<file path="src/rtl/nco_pkg.sv">
`default_nettype none
// ============================================================================
//  Module      : nco_pkg
//  Description : Shared widths, phase/angle types and helpers for the
//                multi-channel NCO phase driver.
//  Revision    : 1.0 - initial release
// ============================================================================
package nco_pkg;

  localparam int NUM_CH_DEF = 4;
  localparam int ACC_W_DEF  = 32;
  localparam int OUT_W_DEF  = 20;

  typedef logic [ACC_W_DEF-1:0] phase_t;
  typedef logic [OUT_W_DEF-1:0] angle_t;

  // Channel-index width; a single channel still needs a 1-bit index port.
  function automatic int ch_width(input int n);
    return (n > 1) ? $clog2(n) : 1;
  endfunction

endpackage
`default_nettype wire

</file>
<file path="src/rtl/nco_phase_acc.sv">
`default_nettype none
// ============================================================================
//  Module      : nco_phase_acc
//  Description : One NCO channel: phase accumulator, active increment,
//                shadow increment/offset, sync reload and carry-out pulse.
//  Revision    : 1.0 - initial release
// ============================================================================
module nco_phase_acc
  import nco_pkg::*;
#(
  parameter int ACC_W = ACC_W_DEF
) (
  input  logic             clk,
  input  logic             rst,
  input  logic             en_i,
  input  logic             sync_i,       // sync pulse already qualified by this channel's mask bit
  input  logic             cfg_we_i,
  input  logic [ACC_W-1:0] cfg_inc_i,
  input  logic [ACC_W-1:0] cfg_offset_i,
  output logic [ACC_W-1:0] acc_o,
  output logic             wrap_o
);

  logic [ACC_W-1:0] acc_q, acc_d;
  logic [ACC_W-1:0] inc_q, inc_d;
  logic [ACC_W-1:0] sh_inc_q, sh_inc_d;
  logic [ACC_W-1:0] sh_off_q, sh_off_d;
  logic             wrap_q, wrap_d;
  logic [ACC_W:0]   sum;

  // Extra MSB captures the carry-out, which is the full-circle wrap indication.
  assign sum = {1'b0, acc_q} + {1'b0, inc_q};

  // Next-state: shadow capture, sync reload (no increment), or free-running advance.
  always_comb begin
    acc_d    = acc_q;
    inc_d    = inc_q;
    sh_inc_d = sh_inc_q;
    sh_off_d = sh_off_q;
    wrap_d   = 1'b0;
    if (cfg_we_i) begin
      sh_inc_d = cfg_inc_i;
      sh_off_d = cfg_offset_i;
    end
    if (sync_i) begin
      inc_d = sh_inc_q;
      acc_d = sh_off_q;
    end else if (en_i) begin
      acc_d  = sum[ACC_W-1:0];
      wrap_d = sum[ACC_W];
    end
  end

  // Channel state registers; reset also discards uncommitted shadow values.
  always_ff @(posedge clk) begin
    if (rst) begin
      acc_q    <= '0;
      inc_q    <= '0;
      sh_inc_q <= '0;
      sh_off_q <= '0;
      wrap_q   <= 1'b0;
    end else begin
      acc_q    <= acc_d;
      inc_q    <= inc_d;
      sh_inc_q <= sh_inc_d;
      sh_off_q <= sh_off_d;
      wrap_q   <= wrap_d;
    end
  end

  assign acc_o  = acc_q;
  assign wrap_o = wrap_q;

endmodule
`default_nettype wire

</file>
<file path="src/rtl/nco_phase_driver_mc.sv">
`default_nettype none
// ============================================================================
//  Module      : nco_phase_driver_mc
//  Description : Multi-channel NCO phase driver. NUM_CH shadowed phase
//                accumulators, sync-committed, issuing one truncated phase
//                per cycle round-robin to a shared downstream rotator.
//  Revision    : 1.0 - initial release
// ============================================================================
module nco_phase_driver_mc
  import nco_pkg::*;
#(
  parameter int NUM_CH = NUM_CH_DEF,
  parameter int ACC_W  = ACC_W_DEF,
  parameter int OUT_W  = OUT_W_DEF,
  localparam int CH_W  = ch_width(NUM_CH)
) (
  input  logic              clk,
  input  logic              rst,
  input  logic              en_i,
  input  logic              cfg_valid_i,
  output logic              cfg_ready_o,
  input  logic [CH_W-1:0]   cfg_ch_i,
  input  logic [ACC_W-1:0]  cfg_inc_i,
  input  logic [ACC_W-1:0]  cfg_offset_i,
  input  logic              sync_i,
  input  logic [NUM_CH-1:0] sync_mask_i,
  output logic              out_valid_o,
  output logic [CH_W-1:0]   out_ch_o,
  output logic [OUT_W-1:0]  out_angle_o,
  output logic [NUM_CH-1:0] wrap_o
);

  localparam logic [CH_W-1:0] RR_LAST = CH_W'(NUM_CH - 1);

  if (NUM_CH < 1) begin : g_bad_num_ch
    $error("nco_phase_driver_mc: NUM_CH must be >= 1");
  end
  if ((OUT_W < 1) || (OUT_W > ACC_W)) begin : g_bad_out_w
    $error("nco_phase_driver_mc: OUT_W must satisfy 1 <= OUT_W <= ACC_W");
  end

  logic [ACC_W-1:0]  acc [NUM_CH];
  logic [NUM_CH-1:0] cfg_we;
  logic              cfg_fire;

  logic [CH_W-1:0]   rr_q, rr_d;
  logic              out_valid_q, out_valid_d;
  logic [CH_W-1:0]   out_ch_q, out_ch_d;
  logic [OUT_W-1:0]  out_angle_q, out_angle_d;

  // Config writes are refused during sync so a commit never races a shadow update.
  assign cfg_ready_o = !sync_i && !rst;
  assign cfg_fire    = cfg_valid_i && cfg_ready_o;

  for (genvar i = 0; i < NUM_CH; i++) begin : g_ch
    // Out-of-range channel indices simply match no channel.
    assign cfg_we[i] = cfg_fire && (cfg_ch_i == CH_W'(i));

    nco_phase_acc #(
      .ACC_W (ACC_W)
    ) u_acc (
      .clk          (clk),
      .rst          (rst),
      .en_i         (en_i),
      .sync_i       (sync_i && sync_mask_i[i]),
      .cfg_we_i     (cfg_we[i]),
      .cfg_inc_i    (cfg_inc_i),
      .cfg_offset_i (cfg_offset_i),
      .acc_o        (acc[i]),
      .wrap_o       (wrap_o[i])
    );
  end

  // Issue the pre-edge phase of the current round-robin channel; sync restarts the rotation.
  always_comb begin
    rr_d        = rr_q;
    out_valid_d = en_i;
    out_ch_d    = out_ch_q;
    out_angle_d = out_angle_q;
    if (en_i) begin
      out_ch_d    = rr_q;
      out_angle_d = acc[rr_q][ACC_W-1 -: OUT_W];
      rr_d        = (rr_q == RR_LAST) ? '0 : rr_q + 1'b1;
    end
    if (sync_i) begin
      rr_d = '0;
    end
  end

  // Round-robin pointer and registered output stage.
  always_ff @(posedge clk) begin
    if (rst) begin
      rr_q        <= '0;
      out_valid_q <= 1'b0;
      out_ch_q    <= '0;
      out_angle_q <= '0;
    end else begin
      rr_q        <= rr_d;
      out_valid_q <= out_valid_d;
      out_ch_q    <= out_ch_d;
      out_angle_q <= out_angle_d;
    end
  end

  assign out_valid_o = out_valid_q;
  assign out_ch_o    = out_ch_q;
  assign out_angle_o = out_angle_q;

endmodule
`default_nettype wire
</file>
<file path="config.mk">
export PLATFORM = asap7
export DESIGN_NAME = nco_phase_driver_mc
export DESIGN_NICKNAME = d
export VERILOG_FILES = /design/src/rtl/nco_pkg.sv /design/src/rtl/nco_phase_acc.sv /design/src/rtl/nco_phase_driver_mc.sv
export SDC_FILE = /design/constraint.sdc
export NUM_CORES = 1
export LEC_CHECK = 0
export CAP_MARGIN = 20
export CORE_ASPECT_RATIO = 1.5
export CORE_MARGIN = 1.5
export CORE_UTILIZATION = 50
export CORNER = WC
export DETAILED_ROUTE_END_ITERATION = 8
export DONT_BUFFER_PORTS = 1
export MAX_ROUTING_LAYER = M5
export PLACE_DENSITY_LB_ADDON = 0.15
export SLEW_MARGIN = 20
export SYNTH_ARGS = -nofsm -noshare
export SYNTH_HDL_FRONTEND = slang
export SYNTH_SLANG_ARGS = --single-unit
</file>
<file path="constraint.sdc">
# times in ps, capacitances in fF
create_clock -name clk -period 850 [get_ports clk]
set_input_delay 170 -clock clk [delete_from_list [all_inputs] [get_ports clk]]
set_output_delay 170 -clock clk [all_outputs]
set_load 2 [all_outputs]
</file>
# Word level (Yosys, flattened, before mapping)
# Index checks and enable logic that the tools add are counted.
dict set report op_classes {
  n_addsub 5
  multipliers 0
  div_mod_pow 0
  n_lt_le_gt_ge 1
  n_eq_ne 4
  shifts 0
  n_mux 12
  n_bitwise 2
  n_reduce_logical 22
}
# op n
set ops {}
lappend ops {{2-to-1 mux 32 bit} 10}
lappend ops {{adder 32 x 32 -> 33 bit} 4}
lappend ops {{binary-select mux 32 bit (select 2 bit)} 1}
lappend ops {{OR reduction 3 bit} 4}
lappend ops {{logical AND 1 bit} 10}
lappend ops {{nonzero test 2 bit} 4}
lappend ops {{equality test 2 bit (second input constant)} 3}
lappend ops {{>= comparator 3 bit (second input constant)} 1}
lappend ops {{NOT 2 -> 3 bit} 1}
lappend ops {{adder 2 x 1 -> 2 bit (second input constant)} 1}
lappend ops {{equality test 2 x 1 -> 1 bit (second input constant)} 1}
lappend ops {{logical NOT 1 bit} 2}
lappend ops {{logical NOT 2 bit} 1}
lappend ops {{2-to-1 mux 2 bit} 1}
lappend ops {{OR reduction 2 bit} 1}
lappend ops {{NOT 1 bit} 1}
dict set report totals {
  register_bits 541
  latch_bits 0
  ram_bits 0
  mem_bits_ro 0
  in_bits 75
  wordCells 70
  mem_count 0
}

# Longest topological paths before layout
# Gate-level depths: netlist of run 1.
dict set report logic_depth {
  word_depth 4
  depth_mapped 11
  mapped_depth_nobuf 10
}

# By module
# A second synthesis of run 1 with hierarchy kept.
dict set report hier_totals {
  hier_cells 4258
  hier_area_um2 521.483
}
# mod n_inst cells_each area_per_inst_um2
set by_module_without_submodules {}
lappend by_module_without_submodules {nco_phase_acc 4 1011 124.076}
lappend by_module_without_submodules {nco_phase_driver_mc 1 214 25.180}

# Worst setup path after synthesis of run 1
# OpenSTA, ideal clock, no wires.
dict set report synth_timing {
  path_kind {reg2reg}
  startpoint {register g_ch[3].u_acc.inc_q[0]}
  endpoint {register g_ch[3].u_acc.acc_q[28]}
  setup_ps 8.2
  arrival_ps 617.0
  required_time_ps 841.8
  setup_slack_ps 224.7
  path_stages_with_launch 12
  period_less_slack_ps 625.3
  path_cell_list {DFFHQNx1 NOR2x1 FAx1 MAJx2 OA221x2 OA31x2 OA221x2 OR5x1 OA211x2 XNOR2x1 AO32x1 BUFx3}
}
dict set report synth_between {
  elab_chain_cells 3
}
# item line
set synth_lines {}
lappend synth_lines {{start, declared} nco_phase_acc.sv:25} ;# logic [ACC_W-1:0] inc_q, inc_d;
lappend synth_lines {{start signal, assigned} nco_phase_acc.sv:64} ;# inc_q <= inc_d;
lappend synth_lines {{adder 32 x 32 -> 33 bit} nco_phase_acc.sv:32} ;# assign sum = {1'b0, acc_q} + {1'b0, inc_q};
lappend synth_lines {{2-to-1 mux 32 bit} nco_phase_acc.sv:48} ;# end else if (en_i) begin
lappend synth_lines {{2-to-1 mux 32 bit} nco_phase_acc.sv:45} ;# if (sync_i) begin
lappend synth_lines {{end signal, assigned} nco_phase_acc.sv:57} ;# acc_q <= '0;
lappend synth_lines {{end signal, assigned} nco_phase_acc.sv:63} ;# acc_q <= acc_d;
lappend synth_lines {{end, declared} nco_phase_acc.sv:24} ;# logic [ACC_W-1:0] acc_q, acc_d;
# No other way between the ends. The select of a mux whose other input is x is not followed.
# A chain may end at the register's enable or synchronous reset.

# Worst setup path after layout of run 1
dict set report layout_timing {
  startpoint {register g_ch[3].u_acc.inc_q[0]}
  endpoint {register g_ch[3].u_acc.wrap_q}
}
dict set report layout_between {
  elab_chain_cells 1
}
# item line
set layout_lines {}
lappend layout_lines {{adder 32 x 32 -> 33 bit} nco_phase_acc.sv:32}
lappend layout_lines {{end signal, assigned} nco_phase_acc.sv:67} ;# wrap_q <= wrap_d;
lappend layout_lines {{end, declared} nco_phase_acc.sv:28} ;# logic wrap_q, wrap_d;
# No other way between the ends.

==> results of run 1 <==
[cell families after synthesis]
family / count (synthesis)
AO/OA/AOI/OAI: 1087
adder cells (fa/ha/maj): 110
XOR/XNOR: 260
buffers and inverters: 993
flip-flops: 541
AND/OR/NAND/NOR: 1238
[synthesized netlist by cell type (all sizes together) (8+ instances only)]
| library cell | number | share of area [%] |
|---|---|---|
| OR4 | 47 | 0.93 |
| OAI21 | 94 | 2.1 |
| AND2 | 156 | 2.6 |
| MAJ | 106 | 2.7 |
| AO21 | 166 | 2.8 |
| OA211 | 486 | 11 |
| NOR2 | 86 | 1.4 |
| AO32 | 15 | 0.34 |
| OA21 | 145 | 2.9 |
| OA22 | 28 | 0.79 |
| INV | 254 | 2.1 |
| XOR2 | 131 | 4.0 |
| AOI221 | 8 | 0.31 |
| OA31 | 16 | 0.67 |
| AND5 | 22 | 0.49 |
| OR3 | 164 | 2.8 |
| OR2 | 113 | 1.9 |
| DFFHQN | 541 | 30 |
| NAND2 | 519 | 8.7 |
| AO221 | 19 | 0.53 |
| OAI22 | 18 | 0.51 |
| AND3 | 70 | 1.2 |
| AOI211 | 16 | 0.54 |
| XNOR2 | 129 | 4.0 |
| AND4 | 37 | 0.73 |
| BUF | 739 | 10 |
| AOI21 | 43 | 0.97 |
| NAND3 | 10 | 0.31 |
| AO211 | 11 | 0.49 |
[final cells by class]
class | instances | area (µm²)
Clock buffer | 40 | 11.6
Clock inverter | 17 | 3.46
Fill cell | 5404 | 532
Inverter | 254 | 11.2
Multi-Input combinational cell | 2695 | 296
Sequential cell | 541 | 158
Tap cell | 363 | 10.6
Timing Repair Buffer | 46 | 4.58
[flip-flops by register name, summed over array words and instances, names as in the netlist]
register and count:
g_ch.u_acc.sh_inc_q 128, out_angle_o 20, out_valid_o 1, g_ch.u_acc.inc_q 128, g_ch.u_acc.wrap_o 4, rr_q 2, g_ch.u_acc.acc_o 128, g_ch.u_acc.sh_off_q 128
out_ch_o 2
[worst register-to-register path, stage by stage, from the launching register on]
cell and delay (ps):
DFFHQNx1_ASAP7_75t_R 106, NOR2x1_ASAP7_75t_R 33, FAx1_ASAP7_75t_R 44, MAJx2_ASAP7_75t_R 56, OA221x2_ASAP7_75t_R 63, OA31x2_ASAP7_75t_R 46, OA221x2_ASAP7_75t_R 67, OR5x1_ASAP7_75t_R 77
OA211x2_ASAP7_75t_R 62, OR4x1_ASAP7_75t_R 63, AOI21x1_ASAP7_75t_R 19
[report_power, final]
part           switching [mW]  internal (mW)  total, mW
combinational          0.0950          0.109      0.208
clock                   0.231          0.242      0.473
sequential             0.0378          0.628      0.667
total                   0.364          0.978       1.35
[path summary, 6_finish.rpt]
| check | from | to | slack, ps | cells after the start |
|---|---|---|---|---|
| setup / recovery | g_ch[3].u_acc.inc_q[0] | g_ch[3].u_acc.wrap_o | 180 | 10 |
| hold / removal | rst | g_ch[0].u_acc.acc_o[22] | 35 | 1 |
| setup reg to reg | g_ch[3].u_acc.inc_q[0] | g_ch[3].u_acc.wrap_o | 180 | 10 |
| hold reg to reg | g_ch[2].u_acc.sh_off_q[14] | g_ch[2].u_acc.acc_o[14] | 94 | 2 |
[routing by layer]
metal / part of all wire (%) / vias to the layer above / GRT usage, % / wire [µm]
M1: - / 12800 / - / -
M2: 38 / 19100 / 24.9 / 4600
M3: 53 / 1461 / 25.2 / 6430
M4: 6.7 / 167 / 1.66 / 815
M5: 3.2 / 0 / 2.48 / 387
M6: 0 / 0 / - / 0
M7: 0 / - / - / 0
[metrics by stage]
step	hold WS [ps]	util (%)	power (mW)	instance area [µm²]	setup WS, ps
final	34.8	48.2	1.35	495	180
after global routing	26.6	48.2	1.38	495	172
after CTS	19.4	48.2	1.35	495	182
after detailed placement	99.3	46.7	0.894	480	188
after global placement	101	46.7	0.894	480	191
after floorplan	94.0	-	0.900	519	225
==> results.md, run 1 <==
- Outcome: finished, final reports clean
- Critical path capture point type: flip-flop
- Post-synthesis cell type count: 46
- Post-synthesis adder-cell area fraction: 2.84%
- Min-delay worst type: input port to flip-flop
- Area growth from synthesis to layout: -4.59%
- Synthesized area per cell: 0.123 µm²
- Final setup violation count: 0
- Main synth FF type: DFFHQNx1_ASAP7_75t_R
- First-pass GRT wire length: 17.6 mm
- Number of nets produced by synthesis: 4,308
- Port Buffer Count: 0
- Placeable core region: 1030 µm²
- Commonest cells after routing, fill and taps aside: DFFHQNx1_ASAP7_75t_R, NAND2x1_ASAP7_75t_R, OA211x2_ASAP7_75t_R, INVx1_ASAP7_75t_R, AO21x1_ASAP7_75t_R
- Worst max-slew margin expressed relative to the limit: 13.6%
- Family of cells with the greatest summed delay on the critical path: compound AO/OA/AOI/OAI gates
- Worst-case clock buffer depth: 3
- Post-DR vias/cell: 8.48
- Setup repair after global routing missed its margin: no
- Highest-delay cell along the critical path: DFFHQNx1_ASAP7_75t_R
- Leading cell type in the layout, fill and taps excluded: DFFHQNx1_ASAP7_75t_R
- Share of the synthesized netlist area taken by xor and xnor gates: 8.04%
- Largest net degree at the start of global routing: 176
- Data arrival time of the critical path: 789 ps
- Maximum fanout count along the critical path: 5
- Max Transition Viols Final: 0
- Antenna-violating nets left: 0
- Dominant combinational cell family by area after synthesis: compound AO/OA/AOI/OAI gates
- Number of gates given a new drive strength after cts: 0
- Async set or reset register ratio after synthesis: 0%
- Transition time of the tightest slew-check pin: 276 ps
- Number of sinks handled by clock tree synthesis: 541
- Length of the first detailed-routing pass in iterations: 6
- DRC marker count from the first detailed-route iteration: 850
- Cts bufs inserted: 31
- Max Clock Skew: 18.6 ps
- Overall overflow remaining after global route: 0
- Highest Clock Rate: 1.49 GHz
- Proportion of layout cells with a drive suffix above 1: 40.1%
- Max-capacitance violation count: 0
- Number of buffers inserted to repair setup after CTS: 0
- Total global routing track utilization: 14.7%
- Clock slew at the register clock pins of the worst setup and hold paths: 28 ps
- Row Count: 145
- Cell chain of the critical path: NOR2x1 > FAx1 > MAJx2 > OA221x2 > OA31x2 > OA221x2 > OR5x1 > OA211x2 > OR4x1 > AOI21x1
- Number of global-route vias before repair: 29,200
- Fraction of the yosys area taken by sequential cells: 30.4%
- Static power due to leakage: 6420 nW
- Worst-Skew Late Latency: 154 ps
- Number of hold-repair buffers added at the cts stage: 0
- Power density of the placed cells: 2720 nW/µm²
- Worst Path Buf+Inv: 0
- Cell Count Post-Placement: 3,895
- Combined area of all synthesized cells: 519 µm²
- TritonCTS clock tree: built
- Master cell of the clock root buffer: BUFx8_ASAP7_75t_R
- Sum of routed wire length over all layers: 12.2 mm
- CTS HTree Levels: 1
- Slowest stage delay, CP: 106 ps
- Vias after detailed routing: 33,600
- Kind of start point of the critical path: flip-flop
- Wire length per cell after detailed routing: 3.09 µm
- Cell occurring most often along the worst timing path: OA221x2_ASAP7_75t_R
- Height of the die: 42.5 µm
- Number of antenna repair diodes: 0
- Count of synthesis-stage warnings from yosys: 1
- Worst VDD drop: 1.53 mV
- Number of standard cells after synthesis: 4,229
- Final critical path time including I/O delays and setup: 670 ps
- Post-route DRC violation count: 0
- Summed negative setup slack over all endpoints: 0 ps
- Placed wire-length estimate after detailed placement: 8.92 mm
- Weighted congestion at the end of routability-driven global placement: 0.696
- Horiz. Die Dim: 29.3 µm
- Non-filler cells in the finished layout: 3,956
- Die ar.: 1240 µm²
- # IOs: 103
- Number of register bits inferred by synthesis: 541
- Net count reported at finish: 3,648
- Post-synthesis simple-gate area fraction: 21.5%
- Share of the synthesized area in compound gates (AO/OA/AOI/OAI): 24.6%
- Initial cell density of the core: 50.5%
- Final-report hold violation count: 0
- Category of the critical setup timing path: flip-flop to flip-flop
- Fraction of the cycle the final worst path needs: 78.8%
- Required time of the critical path: 969 ps
No activity file was read; power rests on OpenSTA's default activity.
==> inputs of run 2 (changes only) <==
clock period = 680 ps   (was 850 ps; I/O delays follow)
==> run 2 against run 1 <==
  * Fmax up 2.6%
  * Total power up 26%
  * Count of clock-buffer cells in the layout up 6
  * Global-route usage up 0.55 points
  * Register-to-register slack worse by 150 ps
  * First-iteration DRC count up 11%
  * Clock power up 25%
  * Sequential share of layout area down 0.62 points
  * Critical path type unchanged
  * Critical endpoint unchanged
==> results.md, run 2 (synthesis gave the netlist of run 1 again) <==
- Outcome: finished, final reports clean
- Critical path capture point type: flip-flop
- Length of the first detailed-routing pass in iterations: 4
- Number of sinks handled by clock tree synthesis: 541
- Kind of start point of the critical path: flip-flop
- Detailed-routing wirelength on M2: 4.75 mm
- Detail Route M4 WL: 1.03 mm
- Post-route DRC violation count: 0
- Proportion of layout cells with a drive suffix above 1: 42.3%
- Min-delay worst type: input port to flip-flop
- Leading cell type in the layout, fill and taps excluded: DFFHQNx1_ASAP7_75t_R
- Worst VDD drop: 2.28 mV
- Data arrival time of the critical path: 771 ps
- Core occupancy in the finished layout: 49.2%
- Required time of the critical path: 799 ps
- DRC marker count from the first detailed-route iteration: 942
- First-pass GRT wire length: 18.2 mm
- Final-layout fill cell count: 5,399
- Horiz. Die Dim: 29.3 µm
- Final instance area: 505 µm²
- Die ar.: 1240 µm²
- Final critical-path setup slack: 27.4 ps
- M3 wire len: 6.73 mm
- Non-filler cells in the finished layout: 4,088
- Max Transition Viols Final: 0
- Slowest stage delay, CP: 92 ps
- Worst-case clock buffer depth: 3
- Cell chain of the critical path: NOR2x1 > FAx1 > MAJx2 > OA221x2 > OA31x2 > OA221x2 > OR5x1 > OA211x2 > OR4x1 > AOI21x1
- Transition time of the tightest slew-check pin: 263 ps
- Hold Crit Depth: 1
- Clock slew at the register clock pins of the worst setup and hold paths: 27 ps
- Sum of routed wire length over all layers: 12.8 mm
- Weighted congestion at the end of routability-driven global placement: 0.714
- Reg-to-reg critical path endpoint: g_ch[3].u_acc.wrap_o
- Final critical path time including I/O delays and setup: 653 ps
- Fraction of the cycle the final worst path needs: 96.0%
- Maximum fanout count along the critical path: 4
- Max-capacitance violation count: 0
- Depth of the most critical reg-to-reg path: 10
- # IOs: 103
- Static power due to leakage: 6600 nW
- Number of global-route vias before repair: 29,800
- Setup slack of the most critical reg-to-reg path: 27 ps
- Total global routing track utilization: 15.2%
- Wire length per cell after detailed routing: 3.14 µm
- Placed Instance Area: 484 µm²
- Placed wire-length estimate after detailed placement: 9.17 mm
- Largest net degree at the start of global routing: 176
- CTS HTree Levels: 1
- Master cell of the clock root buffer: BUFx8_ASAP7_75t_R
- Placeable core region: 1030 µm²
- Initial cell density of the core: 50.5%
- Port Buffer Count: 0
- Reg2Reg Launch Point: g_ch[3].u_acc.acc_o[0]
- Vias after detailed routing: 34,400
- Power density of the placed cells: 3380 nW/µm²
- Cell occurring most often along the worst timing path: OA221x2_ASAP7_75t_R
- Commonest cells after routing, fill and taps aside: DFFHQNx1_ASAP7_75t_R, NAND2x1_ASAP7_75t_R, OA211x2_ASAP7_75t_R, INVx1_ASAP7_75t_R, AO21x1_ASAP7_75t_R
- Highest Clock Rate: 1.53 GHz
- Highest-delay cell along the critical path: DFFHQNx1_ASAP7_75t_R
- Final setup violation count: 0
- Worst-Skew Late Latency: 153 ps
- Post-DR vias/cell: 8.40
- Worst max-slew margin expressed relative to the limit: 17.9%
- Cell Count Post-Placement: 3,937
- TritonCTS clock tree: built
- Final-report hold violation count: 0
- Area growth from synthesis to layout: -2.70%
- End point of the worst hold path: g_ch[1].u_acc.sh_inc_q[16]
- Cts bufs inserted: 30
- Launch point of the worst hold path: cfg_inc_i[16]
- Number of antenna repair diodes: 0
- Overall overflow remaining after global route: 0
- Row Count: 145
- Max Clock Skew: 19.3 ps
- Height of the die: 42.5 µm
- Net count reported at finish: 3,780
- Category of the critical setup timing path: flip-flop to flip-flop
- Worst hold margin: 8.58 ps
- Setup Slack @ Placement: 32.3 ps
- Antenna-violating nets left: 0
[run 2: cell types whose count changed in the layout (fill, tap and decap cells not counted), sizes merged]
cell     previous run  this run
BUF                86       225
CKINVDC             7         2
INV               264       262
[run 2: where the power goes]
group	switching, mW	internal [mW]
logic	0.135	0.144
clock network	0.277	0.313
registers	0.0459	0.785
[run 2: through the flow]
stage | TNS [ps] | power [mW]
4_1_cts | 0 | 1.70
3_3_place_gp | 0 | 1.12
6_report | 0 | 1.71
2_1_floorplan | 0 | 1.12
3_5_place_dp | 0 | 1.12
5_1_grt | -0.497 | 1.74
[run 2: repair_timing]
action                                 4_1_cts  5_1_grt
setup buffers                                0        1
hold buffers                                59       34
setup endpoints to repair                    0        1
gates resized for setup                      0        1
endpoints found under the hold margin      148       75
[run 2: how the worst max path moves through the flow]
stage                      startpoint                      end  slack (ps)  cells after the start
3_3_place_gp   g_ch[3].u_acc.acc_o[0]     g_ch[3].u_acc.wrap_o          33                     10
5_1_grt        g_ch[3].u_acc.acc_o[0]     g_ch[3].u_acc.wrap_o        -0.5                     10
3_5_place_dp   g_ch[3].u_acc.acc_o[0]     g_ch[3].u_acc.wrap_o          32                     10
4_1_cts        g_ch[3].u_acc.acc_o[1]     g_ch[3].u_acc.wrap_o          14                     10
2_1_floorplan  g_ch[3].u_acc.inc_q[0]  g_ch[3].u_acc.acc_o[28]          55                     11
6_report       g_ch[3].u_acc.acc_o[0]     g_ch[3].u_acc.wrap_o          27                     10
[run 2: routing by layer]
layer	up-vias	GRT usage [%]	share of wire, %
M5	0	2.34	2.6
M2	19500	26.0	37
M4	181	1.78	8.0
M6	0	-	0
M7	-	-	0
M1	13000	-	-
M3	1605	26.2	52
[run 2: critical path, delay by kind of cell, from the launching register on]
kind / cells / cell delay, ps
compound gates: 5 / 254
fa+ha+maj: 2 / 94
simple gates: 3 / 175
flops: 1 / 92
[run 2: layout make-up]
cell class	instances	area, µm²	area share, %
Clock buffer	46	12.5	2.48
Clock inverter	10	1.44	0.286
Tap cell	363	10.6	2.10
Sequential cell	541	158	31.2
Timing Repair Buffer	179	15.5	3.06
Multi-Input combinational cell	2695	296	58.6
Inverter	254	11.2	2.22
